File: src/rtl/seq_multiplier.sv
// Iterative shift-add multiplier retiring BITS_PER_CYCLE multiplier bits per clock.
// Optional macro SEQ_MULT_SIGNED_EN enables two's-complement operands via iSigned.
//
// state | meaning
// IDLE  | oReady=1, waiting for iStart
// BUSY  | one multiplier digit accumulated per cycle
module seq_multiplier #(
    parameter int A_WIDTH        = 16,
    parameter int B_WIDTH        = 16,
    parameter int BITS_PER_CYCLE = 1
) (
    input  logic                       iClk,
    input  logic                       iRstN,
    input  logic                       iStart,
    input  logic [A_WIDTH-1:0]         iA,
    input  logic [B_WIDTH-1:0]         iB,
    input  logic                       iSigned,
    output logic [A_WIDTH+B_WIDTH-1:0] oRes,
    output logic                       oReady,
    output logic                       oBusy,
    output logic                       oDone
);

    localparam int R_WIDTH = A_WIDTH + B_WIDTH;
    localparam int ACC_W   = R_WIDTH + BITS_PER_CYCLE;
    localparam int N_CYC   = B_WIDTH / BITS_PER_CYCLE;
    localparam int CNT_W   = (N_CYC > 1) ? $clog2(N_CYC) : 1;
    localparam logic [CNT_W-1:0] LAST_CNT = CNT_W'(N_CYC - 1);

    if (A_WIDTH < 2 || B_WIDTH < 2) begin : gBadWidth
        $error("seq_multiplier: A_WIDTH and B_WIDTH must be >= 2");
    end
    if (BITS_PER_CYCLE != 1 && BITS_PER_CYCLE != 2 && BITS_PER_CYCLE != 4) begin : gBadBpc
        $error("seq_multiplier: BITS_PER_CYCLE must be 1, 2 or 4");
    end else if ((B_WIDTH % BITS_PER_CYCLE) != 0) begin : gBadDiv
        $error("seq_multiplier: BITS_PER_CYCLE must divide B_WIDTH");
    end

    typedef enum logic {IDLE, BUSY} state_t;

    state_t             stateQ, stateD;
    logic [ACC_W-1:0]   accQ;
    logic [ACC_W-1:0]   mcandQ;
    logic [B_WIDTH-1:0] bQ;
    logic [CNT_W-1:0]   cntQ;
    logic [ACC_W-1:0]   aExt;
    logic [ACC_W-1:0]   partial;
    logic [ACC_W-1:0]   accSum;
    logic               accept;
    logic               lastDigit;

    assign accept    = (stateQ == IDLE) && iStart;
    assign lastDigit = (stateQ == BUSY) && (cntQ == LAST_CNT);
    assign accSum    = accQ + partial;

    always_ff @(posedge iClk or negedge iRstN) begin
        if (!iRstN) stateQ <= IDLE;
        else        stateQ <= stateD;
    end

    always_comb begin
        stateD = stateQ;
        case (stateQ)
            IDLE:    if (iStart)    stateD = BUSY;
            BUSY:    if (lastDigit) stateD = IDLE;
            default:                stateD = IDLE;
        endcase
    end

    always_comb begin
        oReady = 1'b0;
        oBusy  = 1'b0;
        if (stateQ == IDLE) oReady = 1'b1;
        else                oBusy  = 1'b1;
    end

`ifdef SEQ_MULT_SIGNED_EN
    logic signedQ;

    assign aExt = iSigned ? {{(ACC_W-A_WIDTH){iA[A_WIDTH-1]}}, iA}
                          : {{(ACC_W-A_WIDTH){1'b0}}, iA};

    // The top multiplier bit carries negative weight in signed mode.
    always_comb begin
        partial = '0;
        for (int j = 0; j < BITS_PER_CYCLE; j++) begin
            if (bQ[j]) begin
                if (signedQ && (cntQ == LAST_CNT) && (j == BITS_PER_CYCLE - 1))
                    partial = partial - (mcandQ << j);
                else
                    partial = partial + (mcandQ << j);
            end
        end
    end

    always_ff @(posedge iClk or negedge iRstN) begin
        if (!iRstN)      signedQ <= 1'b0;
        else if (accept) signedQ <= iSigned;
    end
`else
    logic unusedSigned;
    assign unusedSigned = iSigned;

    assign aExt = {{(ACC_W-A_WIDTH){1'b0}}, iA};

    always_comb begin
        partial = '0;
        for (int j = 0; j < BITS_PER_CYCLE; j++) begin
            if (bQ[j]) partial = partial + (mcandQ << j);
        end
    end
`endif

    always_ff @(posedge iClk or negedge iRstN) begin
        if (!iRstN) begin
            accQ   <= '0;
            mcandQ <= '0;
            bQ     <= '0;
            cntQ   <= '0;
            oRes   <= '0;
            oDone  <= 1'b0;
        end else begin
            oDone <= 1'b0;
            if (accept) begin
                accQ   <= '0;
                mcandQ <= aExt;
                bQ     <= iB;
                cntQ   <= '0;
            end else if (stateQ == BUSY) begin
                accQ   <= accSum;
                mcandQ <= mcandQ << BITS_PER_CYCLE;
                bQ     <= bQ >> BITS_PER_CYCLE;
                cntQ   <= cntQ + CNT_W'(1);
                if (lastDigit) begin
                    oRes  <= accSum[R_WIDTH-1:0];
                    oDone <= 1'b1;
                end
            end
        end
    end

endmodule

File: config.mk
export PLATFORM = ihp-sg13g2
export DESIGN_NAME = seq_multiplier
export DESIGN_NICKNAME = d
export VERILOG_FILES = /design/src/rtl/seq_multiplier.sv
export SDC_FILE = /design/constraint.sdc
export NUM_CORES = 1
export LEC_CHECK = 0
export ABC_AREA = 1
export ABC_CLOCK_PERIOD_IN_PS = 5180
export BUFFER_PORTS_ARGS = -buffer_cell sg13g2_buf_1
export CAP_MARGIN = 25
export CORE_MARGIN = 20
export CORE_UTILIZATION = 30
export DETAILED_ROUTE_END_ITERATION = 10
export GPL_TIMING_DRIVEN = 0
export PLACE_DENSITY = 0.48
export SLEW_MARGIN = 20
export SYNTH_ARGS = -nofsm -noshare
export SYNTH_HDL_FRONTEND = slang
export SYNTH_SLANG_ARGS = --single-unit
export TNS_END_PERCENT = 30
File: constraint.sdc
create_clock -name iClk -period 5.18 [get_ports iClk]
set_clock_uncertainty 0.1 [all_clocks]
set_input_delay 0.518 -clock iClk [delete_from_list [all_inputs] [get_ports iClk]]
set_output_delay 0.518 -clock iClk [all_outputs]
set_load 0.01 [all_outputs]
File: ihp-sg13g2_excerpts/config.mk
# Some lines of ihp-sg13g2/config.mk
# A value set with ?= is a default, which the design's own settings replace.
export DONT_USE_CELLS += \
sg13g2_lgcp_1 \
sg13g2_sighold \
sg13g2_slgcp_1 \
sg13g2_dfrbp_2
export IO_PLACER_V ?= Metal2
export IO_PLACER_H ?= Metal3
export MIN_ROUTING_LAYER    ?= Metal2
export MAX_ROUTING_LAYER    ?= Metal5
File: ihp-sg13g2_excerpts/tech.lef
# Some lines of ihp-sg13g2/lef/sg13g2_tech.lef
LAYER Metal2
  TYPE ROUTING ;
  DIRECTION VERTICAL ;
  PITCH 0.48 ;
  WIDTH 0.20 ;
END Metal2
LAYER Metal3
  TYPE ROUTING ;
  DIRECTION HORIZONTAL ;
  PITCH 0.42 ;
  WIDTH 0.20 ;
END Metal3
LAYER Metal4
  TYPE ROUTING ;
  DIRECTION VERTICAL ;
  PITCH 0.48 ;
  WIDTH 0.20 ;
END Metal4
LAYER Metal5
  TYPE ROUTING ;
  DIRECTION HORIZONTAL ;
  PITCH 0.42 ;
  WIDTH 0.20 ;
END Metal5
# Some lines of ihp-sg13g2/lef/sg13g2_stdcell.lef
SITE CoreSite
  CLASS CORE ;
  SIZE 0.48 BY 3.78 ;
END CoreSite
File: ihp-sg13g2_excerpts/setRC.tcl
# Some lines of ihp-sg13g2/setRC.tcl
# kohm/um and pF/um, for estimates until the routed wires are extracted.
set_layer_rc -layer Metal2 -resistance 2.53519E-03 -capacitance 1.69121E-04
set_layer_rc -layer Metal3 -resistance 1.54329E-03 -capacitance 1.82832E-04
set_layer_rc -layer Metal4 -resistance 6.31424E-04 -capacitance 1.66454E-04
set_layer_rc -layer Metal5 -resistance 6.84051E-04 -capacitance 8.57431E-05
set_wire_rc -signal -resistance 2.07259E-03 -capacitance 1.73072E-04
set_wire_rc -clock -resistance 2.48603E-03 -capacitance 1.44812E-04
File: ihp-sg13g2_excerpts/cells.lib
/* Excerpt of the cell library that the flow read, with its values unchanged. It holds, for a
   selection of cell families, the type with the most instances after synthesis of run 1. Some cells
   of the worst setup path after synthesis of run 1 are included. Delay tables are given for some
   arcs of that path, cut to the rows and columns near its slews and loads. Of an arc's conditions,
   only those that set its delay on the path are kept. Everything else is left out. */
/* ihp-sg13g2/lib/sg13g2_stdcell_typ_1p20V_25C.lib */
library (sg13g2_stdcell_typ_1p20V_25C) {
  delay_model : table_lookup;
  capacitive_load_unit (1,pf);
  leakage_power_unit : "1pW";
  time_unit : "1ns";
  voltage_unit : "1V";
  nom_temperature : 25;
  nom_voltage : 1.2;
  operating_conditions (sg13g2_stdcell_typ_1p20V_25C) {
    process : 1;
    temperature : 25;
    voltage : 1.2;
  }
  lu_table_template (TIMING_DELAY_7x7ds1) {
    variable_1 : input_net_transition;
    variable_2 : total_output_net_capacitance;
  }
  cell (sg13g2_a21oi_2) {
    area : 14.5152;
    pin (Y) {
      direction : "output";
      function : "!((A1*A2)+B1)";
      max_capacitance : 0.6;
      timing () {
        related_pin : "A1";
        timing_sense : negative_unate;
        timing_type : combinational;
        cell_rise (TIMING_DELAY_7x7ds1) {
          index_1 ("0.0186, 0.0966, 0.174");
          index_2 ("0.001, 0.0468");
          values ( \
            "0.0426892, 0.17852", \
            "0.0672979, 0.210893", \
            "0.0802396, 0.238021" \
          );
        }
      }
    }
    pin (A1) {
      direction : "input";
      capacitance : 0.00581304;
    }
    pin (A2) {
      direction : "input";
      capacitance : 0.00608028;
    }
    pin (B1) {
      direction : "input";
      capacitance : 0.00564011;
    }
  }
  cell (sg13g2_and2_2) {
    area : 10.8864;
    pin (X) {
      direction : "output";
      function : "(A*B)";
      max_capacitance : 0.6;
      timing () {
        related_pin : "A";
        timing_sense : positive_unate;
        timing_type : combinational;
        cell_rise (TIMING_DELAY_7x7ds1) {
          index_1 ("0.0186, 0.0966");
          index_2 ("0.001, 0.0468");
          values ( \
            "0.0820807, 0.159907", \
            "0.118442, 0.19711" \
          );
        }
      }
    }
    pin (A) {
      direction : "input";
      capacitance : 0.00253864;
    }
    pin (B) {
      direction : "input";
      capacitance : 0.00255322;
    }
  }
  cell (sg13g2_dfrbpq_1) {
    area : 48.9888;
    cell_leakage_power : 510.516;
    pin (Q) {
      direction : "output";
      function : "IQ";
      max_capacitance : 0.3;
    }
    pin (CLK) {
      direction : "input";
      capacitance : 0.00276968;
    }
    pin (D) {
      direction : "input";
      capacitance : 0.00141962;
    }
    pin (RESET_B) {
      direction : "input";
      capacitance : 0.00508666;
    }
    ff (IQ,IQN) {
      clear : "RESET_B'";
      clocked_on : "CLK";
      next_state : "D";
    }
  }
  cell (sg13g2_inv_1) {
    area : 5.4432;
    cell_leakage_power : 63.0032;
    pin (Y) {
      direction : "output";
      function : "!(A)";
      max_capacitance : 0.3;
    }
    pin (A) {
      direction : "input";
      capacitance : 0.00286745;
    }
  }
  cell (sg13g2_nand2_1) {
    area : 7.2576;
    cell_leakage_power : 81.2456;
    pin (Y) {
      direction : "output";
      function : "!(A*B)";
      max_capacitance : 0.3;
      timing () {
        related_pin : "A";
        timing_sense : negative_unate;
        timing_type : combinational;
        cell_fall (TIMING_DELAY_7x7ds1) {
          index_1 ("0.0966, 0.174");
          index_2 ("0.001, 0.0234, 0.039");
          values ( \
            "0.0529312, 0.165599, 0.230177", \
            "0.0657727, 0.201198, 0.27019" \
          );
        }
      }
    }
    pin (A) {
      direction : "input";
      capacitance : 0.00288593;
    }
    pin (B) {
      direction : "input";
      capacitance : 0.00297812;
    }
  }
  cell (sg13g2_o21ai_1) {
    area : 9.072;
    cell_leakage_power : 126.64;
    pin (Y) {
      direction : "output";
      function : "!((A1+A2)*B1)";
      max_capacitance : 0.3;
    }
    pin (A1) {
      direction : "input";
      capacitance : 0.00337155;
    }
    pin (A2) {
      direction : "input";
      capacitance : 0.0033406;
    }
    pin (B1) {
      direction : "input";
      capacitance : 0.00320963;
    }
  }
  cell (sg13g2_xor2_1) {
    area : 14.5152;
    pin (X) {
      direction : "output";
      function : "(A^B)";
      max_capacitance : 0.3;
      timing () {
        related_pin : "B";
        timing_sense : positive_unate;
        timing_type : combinational;
        when : "!A";
        cell_rise (TIMING_DELAY_7x7ds1) {
          index_1 ("0.0186, 0.0966, 0.174");
          index_2 ("0.001, 0.0234");
          values ( \
            "0.0748588, 0.203347", \
            "0.106176, 0.236836", \
            "0.127468, 0.258204" \
          );
        }
      }
    }
    pin (A) {
      direction : "input";
      capacitance : 0.00574527;
    }
    pin (B) {
      direction : "input";
      capacitance : 0.00513561;
    }
  }
}
==> After elaboration in Yosys (flattened, before gate mapping) <==
Index checks and enable logic that the tools add are counted.
{ "totals": {"input_bits": 36, "out_inout_bits": 35, "ff_bits": 120} }
{ "classes": {"bitwise_logic": 2, "n_reduce_logical": 4, "eq_ne": 1, "addsub": 2, "n_mux": 17} }
{ "op_table": {"columns": ["op", "count"], "rows": [
  ["two-way mux 33 bit", 5],
  ["adder 33 bit", 1],
  ["two-way mux 16 bit", 2],
  ["two-way mux 4 bit", 2],
  ["two-way mux 1 bit", 7],
  ["adder 4 x 1 -> 4 bit (second input constant)", 1],
  ["== test 4 bit (second input constant)", 1],
  ["AND reduction 3 bit", 1],
  ["logical AND 1 bit", 2],
  ["inverter 1 bit", 2],
  ["case mux 1 bit (2 select lines)", 1],
  ["nonzero test 2 bit", 1]
]} }

==> Depth between registers and ports, before layout <==
Gate-level depths: netlist of run 1.
{ "logic_depth": {"depth_word": 5, "ltp_mapped": 36, "mapped_depth_nobuf": 35} }

==> Least setup slack after synthesis of run 1 <==
OpenSTA, ideal clock, no wires.
{ "synth_timing": {"path_type": "reg-to-reg", "startpoint": "reg bQ[0]", "endpoint": "reg oRes[20]", "t_arrival_ns": 2.163, "setup_ns": 0.126, "path_slack_ns": 2.791, "path_stages_with_launch": 27, "required_ns": 4.954, "cell_sequence": "dfrbpq_1 > nand3_1 > o21ai_1 > nand2_2 > nand2_2 > nand2_2 > nand2_2 > nand3_1 > nand2_2 > nand2_2 > o21ai_1 > nand2_1 > o21ai_1 > nand2_1 > nand3b_1 > and2_2 > nand2_2 > a21oi_2 > nand2b_2 > nand3_1 > and2_2 > nand2_2 > a21oi_2 > nand2_2 > a21oi_2 > xor2_1 > o21ai_1"} }
{ "synth_via": {"elab_chain_cells": 2} }
{ "synth_rtl": {"columns": ["element", "line_no", "rtl"], "rows": [
  ["start, declared", "44", "logic [B_WIDTH-1:0] bQ;"],
  ["start signal, assigned", "127", "bQ <= iB;"],
  ["start signal, assigned", "132", "bQ <= bQ >> BITS_PER_CYCLE;"],
  ["two-way mux 33 bit", "109", "if (bQ[j]) partial = partial + (mcandQ << j);"],
  ["adder 33 bit", "54", "assign accSum = accQ + partial;"],
  ["end signal, assigned", "135", "oRes <= accSum[R_WIDTH-1:0];"],
  ["end, declared", "18", "output logic [A_WIDTH+B_WIDTH-1:0] oRes,"]
]} }
No other way between the ends.
A chain may end at the register's enable or synchronous reset.

==> Final worst setup path of run 1 <==
{ "layout_timing": {"startpoint": "reg bQ[0]", "endpoint": "reg oRes[31]"} }
Same word-level chain as after synthesis.

==> Use of the excerpt's cells after synthesis of run 1 <==
{ "synth_cell_usage": {"columns": ["cell_type", "count", "area_um2"], "rows": [
  ["nand2_1", 186, 1349.9],
  ["dfrbpq_1", 118, 5780.7],
  ["o21ai_1", 85, 771.1],
  ["inv_1", 57, 310.3],
  ["xor2_1", 11, 159.7],
  ["a21oi_2", 5, 72.6],
  ["and2_2", 2, 21.8],
  ["types not in the excerpt (28)", 276, 2815.9],
  ["total", 740, 11281.9]
]} }

==> Cell delays on the worst setup path before layout of run 1 <==
OpenSTA, ideal clock, no wires.
{ "synth_path_start": {"path_type": "reg-to-reg", "launch_clock_arrival_ns": 0.0000} }
{ "synth_arcs": {"columns": ["cell_type", "pins", "edges", "in_slew_ns", "load_cap_pF", "arc_delay_ns"], "rows": [
  ["dfrbpq_1", "CLK->Q", "rise->rise", 0.0000, 0.0232, 0.2120],
  ["nand3_1", "A->Y", "rise->fall", 0.1025, 0.0112, 0.1385],
  ["o21ai_1", "A1->Y", "fall->rise", 0.1245, 0.0108, 0.1737],
  ["nand2_2", "A->Y", "rise->fall", 0.1476, 0.0055, 0.0699],
  ["nand2_2", "A->Y", "fall->rise", 0.0508, 0.0108, 0.0444],
  ["nand2_2", "A->Y", "rise->fall", 0.0489, 0.0083, 0.0533],
  ["nand2_2", "A->Y", "fall->rise", 0.0424, 0.0080, 0.0374],
  ["nand3_1", "A->Y", "rise->fall", 0.0475, 0.0055, 0.0816],
  ["nand2_2", "A->Y", "fall->rise", 0.0771, 0.0108, 0.0524],
  ["nand2_2", "A->Y", "rise->fall", 0.0428, 0.0032, 0.0393],
  ["o21ai_1", "A2->Y", "fall->rise", 0.0334, 0.0080, 0.1140],
  ["nand2_1", "A->Y", "rise->fall", 0.1174, 0.0032, 0.0678],
  ["[3 not listed]", null, null, null, null, null],
  ["and2_2", "A->X", "rise->rise", 0.0344, 0.0108, 0.1061],
  ["nand2_2", "A->Y", "rise->fall", 0.0419, 0.0059, 0.0454],
  ["a21oi_2", "A1->Y", "fall->rise", 0.0425, 0.0109, 0.0802],
  ["nand2b_2", "B->Y", "rise->fall", 0.0780, 0.0028, 0.0482],
  ["nand3_1", "A->Y", "fall->rise", 0.0330, 0.0025, 0.0346],
  ["and2_2", "A->X", "rise->rise", 0.0319, 0.0108, 0.1050],
  ["nand2_2", "A->Y", "rise->fall", 0.0419, 0.0059, 0.0454],
  ["a21oi_2", "A1->Y", "fall->rise", 0.0361, 0.0108, 0.0776],
  ["nand2_2", "A->Y", "rise->fall", 0.0775, 0.0059, 0.0559],
  ["a21oi_2", "A1->Y", "fall->rise", 0.0407, 0.0052, 0.0624],
  ["xor2_1", "B->X", "rise->rise", 0.0558, 0.0071, 0.1248],
  ["o21ai_1", "A2->Y", "rise->fall", 0.0890, 0.0014, 0.0623]
]} }
{ "synth_path_end": {"t_arrival_ns": 2.1631, "required_ns": 4.9536, "path_slack_ns": 2.7905} }

==> impl_metrics.py, run 1 <==
metrics = {
    "worst_setup_path": {
        "slowest_stage": "dfrbpq_1",
        "cp.arrival_ns": 3.03,
        "worstSetupStartpointType": "flop",
        "crit_fanout": 8,
        "crit_top_cell": "nand2_2",
        "required_ns": 5.32,
        "worstSetupPathType": "flop to flop",
        "critical_path.endpoint_type": "flop",
        "crit_path_max_incr_delay_ns": 0.24,
    },
    "cells_and_area": {
        "num_antenna_cells": 0,
        "areaGrowthSynthToFinish_pct": 21.66,
        "final_layout_size_suffix_gt1_share_pct": 12.92,
        "final_common_cell": "nand2_1",
        "nNetsFinal": 949,
        "layout_common_cells": "nand2_1 (186), buf_1 (145), dfrbpq_1 (118), o21ai_1 (85), inv_1 (67)",
    },
    "pwr": {
        "power.leakage_nw": 1500,
        "power.density_mw_per_mm2": 296.6,
        "seqPwrFrac_pct": 46.3,
        "combPwrFrac_pct": 21.9,
        "p_int_mw": 3.018,
        "switchingPower_mw": 1.052,
        "sw_frac_of_total_pct": 25.84,
        "ir_drop_mv": 5.047,
        "power_frac_clock_pct": 31.7,
    },
    "cts": {
        "clockBufferDepth": 3,
        "htree_levels": 5,
        "tritoncts": "built",
        "numCtsBuffers": 49,
        "clockRootBuffer": "buf_8",
        "clock-sinks": 118,
        "clkSlewWorstSetupHoldPaths_ns": 0.02,
        "cts_resized": 0,
        "cts_setup_buffers": 0,
        "clk_latency_ns": 0.37,
        "holdBufCountCts": 0,
    },
    "flow_run": {
        "maxCapViolations": 0,
    },
    "die": {
        "start_util_pct": 30.86,
        "die_y_um": 233.9,
        "die_width_um": 233.9,
        "core_area_mm2": 0.03656,
        "die-area_mm2": 0.05472,
        "fp-row-count": 50,
        "well_tap_count": 0,
        "io_pins": 71,
    },
    "yosys": {
        "synth.area.top_cells": "dfrbpq_1 (51%), nand2_1 (12%), o21ai_1 (6.8%), nand3_1 (4.3%), a21oi_1 (3.6%)",
        "yosysWarnings": 1,
        "yosys.area.top_type": "dfrbpq_1",
        "synth_top_area_share_pct": 51.24,
        "syn_nets": 776,
        "postSynthAreaPerCell_um2": 15.25,
        "synth_cells": 740,
        "ys_ff_latch": 118,
        "synth_seq_area_share_pct": 51.24,
        "ys_types": 35,
        "syn-cell-area_mm2": 0.01128,
    },
    "outcome": {
        "status": "finished with violations",
        "violations": "max-fanout violations",
    },
    "timing": {
        "clock.fmax_ghz": 0.3464,
        "period_share_pct": 55.72,
        "max_slew_margin_pct": 88.84,
        "whs_ns": 0.1824,
        "finalCriticalPeriod_ns": 2.887,
        "rsz0062_at_grt": "no",
        "setup_viol": 0,
        "fin_setup_tns_ns": 0,
        "worstMarginPinSlew_ns": 0.2798,
        "drv_fanout": 1,
        "hold_violations": 0,
        "maxSlewViolCount": 0,
    },
    "min_path": {
        "hp-class": "flop to flop",
    },
    "drt": {
        "wirelength_um": 24450,
        "first_pass_iters": 4,
        "drc_errors": 0,
        "drt_iter0_drc": 165,
        "vias_per_cell": 5.706,
        "via_count": 5255,
        "wl_per_cell_um": 26.54,
        "antenna_left": 0,
    },
    "placement": {
        "portBuffers": 69,
        "place_congestion": 0.5206,
        "hpwl_um": 18900,
    },
    "global_route": {
        "track_usage_pct": 6.116,
        "grt_pass1_vias": 5664,
        "overflow": 0,
        "grt_max_degree": 17,
        "grt_pass1_wl_um": 37980,
        "antenna_found_initial": 0,
    },
}
==> power groups by stage <==
| stage | combinational [mW] | clock (mW) | sequential, mW |
|---|---|---|---|
| after floorplan | 0.605 | 0 | 1.88 |
| after CTS | 0.911 | 1.31 | 1.89 |
| after global placement | 0.862 | 0 | 1.91 |
| after global routing | 1.01 | 1.36 | 1.92 |
| final | 0.892 | 1.29 | 1.89 |
| after detailed placement | 0.910 | 0 | 1.89 |
==> synth_stat cells (all sizes together) <==
| cell | instances |
|---|---|
| nor3 | 8 |
| or2 | 3 |
| dfrbpq | 118 |
| nand3 | 54 |
| a21o | 1 |
| and3 | 17 |
| nor2b | 11 |
| inv | 61 |
| a21oi | 50 |
| o21ai | 85 |
| xor2 | 11 |
| nand3b | 1 |
| a22oi | 1 |
| a221oi | 1 |
| nand4 | 1 |
| buf | 31 |
| and2 | 5 |
| nand2 | 221 |
| xnor2 | 17 |
| dlygate4sd2 | 2 |
| nor2 | 35 |
| nand2b | 5 |
| mux2 | 1 |
==> through the flow <==
step	std cells	area, µm²	power, mW	utilization [%]	worst slack [ns]
after global placement	809	11780	2.770	32.23	1.262
after floorplan	740	11280	2.488	-	2.791
final	921	13730	4.071	37.54	2.294
after CTS	921	13730	4.111	37.54	2.284
after detailed placement	862	12170	2.805	33.28	2.294
after global routing	921	13730	4.295	37.54	2.041
==> sequential cells by signal, indices dropped and copies added (netlist names) <==
register  cells
oRes         32
stateQ        1
accQ         32
oDone         1
mcandQ       32
bQ           16
cntQ          4
==> path summary, 6_finish.rpt <==
kind / slack, ns / from / cells past startpoint / endpoint
max: 2.29 / bQ[0] / 36 / oRes[31]
min in group asynchronous: 0.42 / iRstN / 2 / oRes[31]
max in group asynchronous: 3.87 / iRstN / 4 / bQ[7]
max reg2reg: 2.29 / bQ[0] / 36 / oRes[31]
min reg2reg: 0.18 / oRes[16] / 2 / oRes[16]
min: 0.18 / oRes[16] / 2 / oRes[16]
==> critical path, delay by kind of cell, from the launching register on <==
| kind | cells | cell delay (ns) |
|---|---|---|
| buffers and inverters | 2 | 0.27 |
| AOI/OAI and AO/OA | 1 | 0.10 |
| and+or+nand+nor | 33 | 2.05 |
| DFF | 1 | 0.24 |
==> logic make-up after synthesis <==
kind of cell           synth area share, %
AND/OR/NAND/NOR                      27.21
AO/OA/AOI/OAI                        11.43
flip-flops                           51.24
buffers and inverters                6.353
XOR/XNOR                             3.602
multiplexers                        0.1608
==> layer usage <==
metal	wire length [µm]	track usage (%)	share of wire, %
Metal2	12230	13.97	50
Metal3	11800	10.69	48
Metal4	419	0.1358	1.7
Metal5	1	0	0.0041
==> final cells by class <==
| class | instances | area (µm²) |
|---|---|---|
| inverter | 61 | 339.3 |
| timing repair buffer | 122 | 885.4 |
| buffer | 33 | 377.4 |
| clock buffer | 49 | 1504 |
| multi-input combinational | 528 | 4785 |
| clock inverter | 10 | 54.43 |
| sequential | 118 | 5781 |
| fill | 2377 | 22830 |
No activity file was read; power rests on OpenSTA's default activity.
==> inputs of run 2 (changes only) <==
ABC_CLOCK_PERIOD_IN_PS = 2390   (was 5180)
PLACE_DENSITY = 0.49   (was 0.48)
clock period = 2.39 ns   (was 5.18 ns; I/O delays follow)
==> impl_metrics.py, run 2 (synthesis gave the netlist of run 1 again) <==
metrics = {
    "timing": {
        "drv_fanout": 1,
        "fin_setup_tns_ns": -4.390,
        "setup_viol": 24,
        "max_slew_margin_pct": 88.61,
        "hold_violations": 0,
        "rsz0062_at_grt": "yes",
        "worstMarginPinSlew_ns": 0.2856,
        "finalCriticalPeriod_ns": 2.678,
        "clock.fmax_ghz": 0.3735,
        "maxSlewViolCount": 0,
        "period_share_pct": 112.0,
        "setup_slack_ns": -0.2876,
    },
    "drt": {
        "vias_per_cell": 5.547,
        "antenna_left": 0,
        "drc_errors": 0,
        "wl_per_cell_um": 25.40,
        "first_pass_iters": 4,
        "wirelength_um": 26520,
        "drt_iter0_drc": 197,
        "via_count": 5791,
    },
    "cells_and_area": {
        "final_common_cell": "buf_1",
        "reg_top3": "accQ: 32 flops, mcandQ: 32 flops, oRes: 32 flops",
        "areaGrowthSynthToFinish_pct": 33.26,
        "layout_common_cells": "buf_1 (229), nand2_1 (182), dfrbpq_1 (116), o21ai_1 (85), inv_1 (67)",
        "final_cells": 1044,
        "nNetsFinal": 1072,
        "num_antenna_cells": 0,
        "final_layout_size_suffix_gt1_share_pct": 13.12,
        "stdcell_area_mm2": 0.01503,
    },
    "placement": {
        "portBuffers": 69,
        "postPlaceCellArea_mm2": 0.01216,
        "dp_slack_ns": -0.4584,
        "placed_cells": 861,
        "place_congestion": 0.5146,
        "hpwl_um": 18960,
    },
    "cts": {
        "clkSlewWorstSetupHoldPaths_ns": 0.02,
        "clockBufferDepth": 3,
        "numCtsBuffers": 49,
        "tritoncts": "built",
        "clock-sinks": 118,
        "htree_levels": 5,
        "clk_latency_ns": 0.37,
        "clockRootBuffer": "buf_8",
    },
    "global_route": {
        "track_usage_pct": 6.769,
        "grt_max_degree": 17,
        "antenna_found_initial": 0,
        "overflow": 0,
        "grt_pass1_vias": 6415,
        "grt_pass1_wl_um": 42640,
    },
    "min_path": {
        "hold_path.startpoint": "iStart",
        "hold_end": "bQ[15]",
        "whs_path_depth": 3,
        "hp-class": "input pin to flop",
    },
    "pwr": {
        "power.total_mw": 9.002,
        "power.density_mw_per_mm2": 598.8,
        "ir_drop_mv": 8.914,
        "power.leakage_nw": 1438,
    },
    "die": {
        "fp-row-count": 50,
        "well_tap_count": 0,
        "die_y_um": 233.9,
        "die-area_mm2": 0.05472,
        "core_area_mm2": 0.03656,
        "start_util_pct": 30.86,
        "die_width_um": 233.9,
        "io_pins": 71,
    },
    "outcome": {
        "violations": "max-fanout violations, negative setup slack",
        "status": "finished with violations",
    },
    "worst_setup_path": {
        "crit_fanout": 6,
        "critical_path.endpoint_type": "flop",
        "crit_top_cell": "nand2_2",
        "required_ns": 2.52,
        "rrSetupSlack_ns": -0.29,
        "crit_path_max_incr_delay_ns": 0.22,
        "worstReg2RegEnd": "oRes[30]",
        "r2r_start": "bQ[0]",
        "worstSetupStartpointType": "flop",
        "worstSetupPathType": "flop to flop",
        "cp.arrival_ns": 2.81,
        "slowest_stage": "dfrbpq_2",
        "r2r_cells": 32,
    },
    "flow_run": {
        "maxCapViolations": 0,
    },
}
==> run 2: cell count changes in the layout (fill, tap and decap cells not counted), moves of 2 or more <==
| cell | change |
|---|---|
| nor2b_2 | +2 |
| buf_2 | +3 |
| nor2b_1 | -2 |
| dlygate4sd3_1 | +32 |
| buf_1 | +84 |
| buf_8 | +2 |
| dfrbpq_2 | +2 |
| nand2_2 | +4 |
| nand2_1 | -4 |
| dfrbpq_1 | -2 |
==> run 2: how the worst max path moves through the flow <==
stage,endpoint,depth (start not counted),start
4_1_cts,oRes[30],32,bQ[0]
3_3_place_gp,accQ[11],1,iRstN
2_1_floorplan,oRes[20],26,bQ[0]
3_5_place_dp,oRes[30],32,bQ[0]
5_1_grt,oRes[30],32,bQ[0]
6_report,oRes[30],32,bQ[0]
==> run 2: per-stage QoR <==
stage	hold WS, ns	utilization, %
after detailed placement	0.1802	33.26
after global routing	0.07751	41.12
after CTS	0.04819	41.78
after floorplan	0.1679	-
after global placement	0.1772	32.23
final	0.06492	41.12
==> run 2: worst max-delay path: cells and delay by family, from the launching register on <==
family,cells,cell delay [ns]
and+or+nand+nor,28,1.92
buffers and inverters,2,0.15
AOI/OAI and AO/OA,2,0.17
DFF,1,0.22
==> run 2: layout make-up <==
type / count / area, µm²
inverters: 61 / 339.3
fillers: 2317 / 21530
clock inverters: 10 / 54.43
repair buffers: 245 / 2152
flip-flops and latches: 118 / 5784
multi-input cells: 528 / 4823
plain buffers: 33 / 377.4
clock buffers: 49 / 1504
==> run 2: what timing repair did <==
| action | CTS | global route |
|---|---|---|
| resized for setup | 9 | 15 |
| setup buffers | 135 | 12 |
| hold endpoints to repair | 32 | 0 |
| pin swaps | 11 | 18 |
| hold buffers | 32 | 0 |
| setup endpoints to repair | 26 | 42 |
==> run 2: where the power goes <==
group          internal [mW]  total, mW  switching (mW)
clock network           1.99       2.80           0.803
logic                  0.883       2.11            1.22
registers               3.79       4.10           0.312
total                   6.66       9.00            2.34
==> run 2: routing by layer <==
layer | routed length, µm | up-vias | track usage, %
Metal1 | - | 3099 | -
Metal2 | 13490 | 2591 | 16.04
Metal3 | 12080 | 101 | 11.00
Metal4 | 943 | 0 | 0.6312
Metal5 | 0 | - | 0
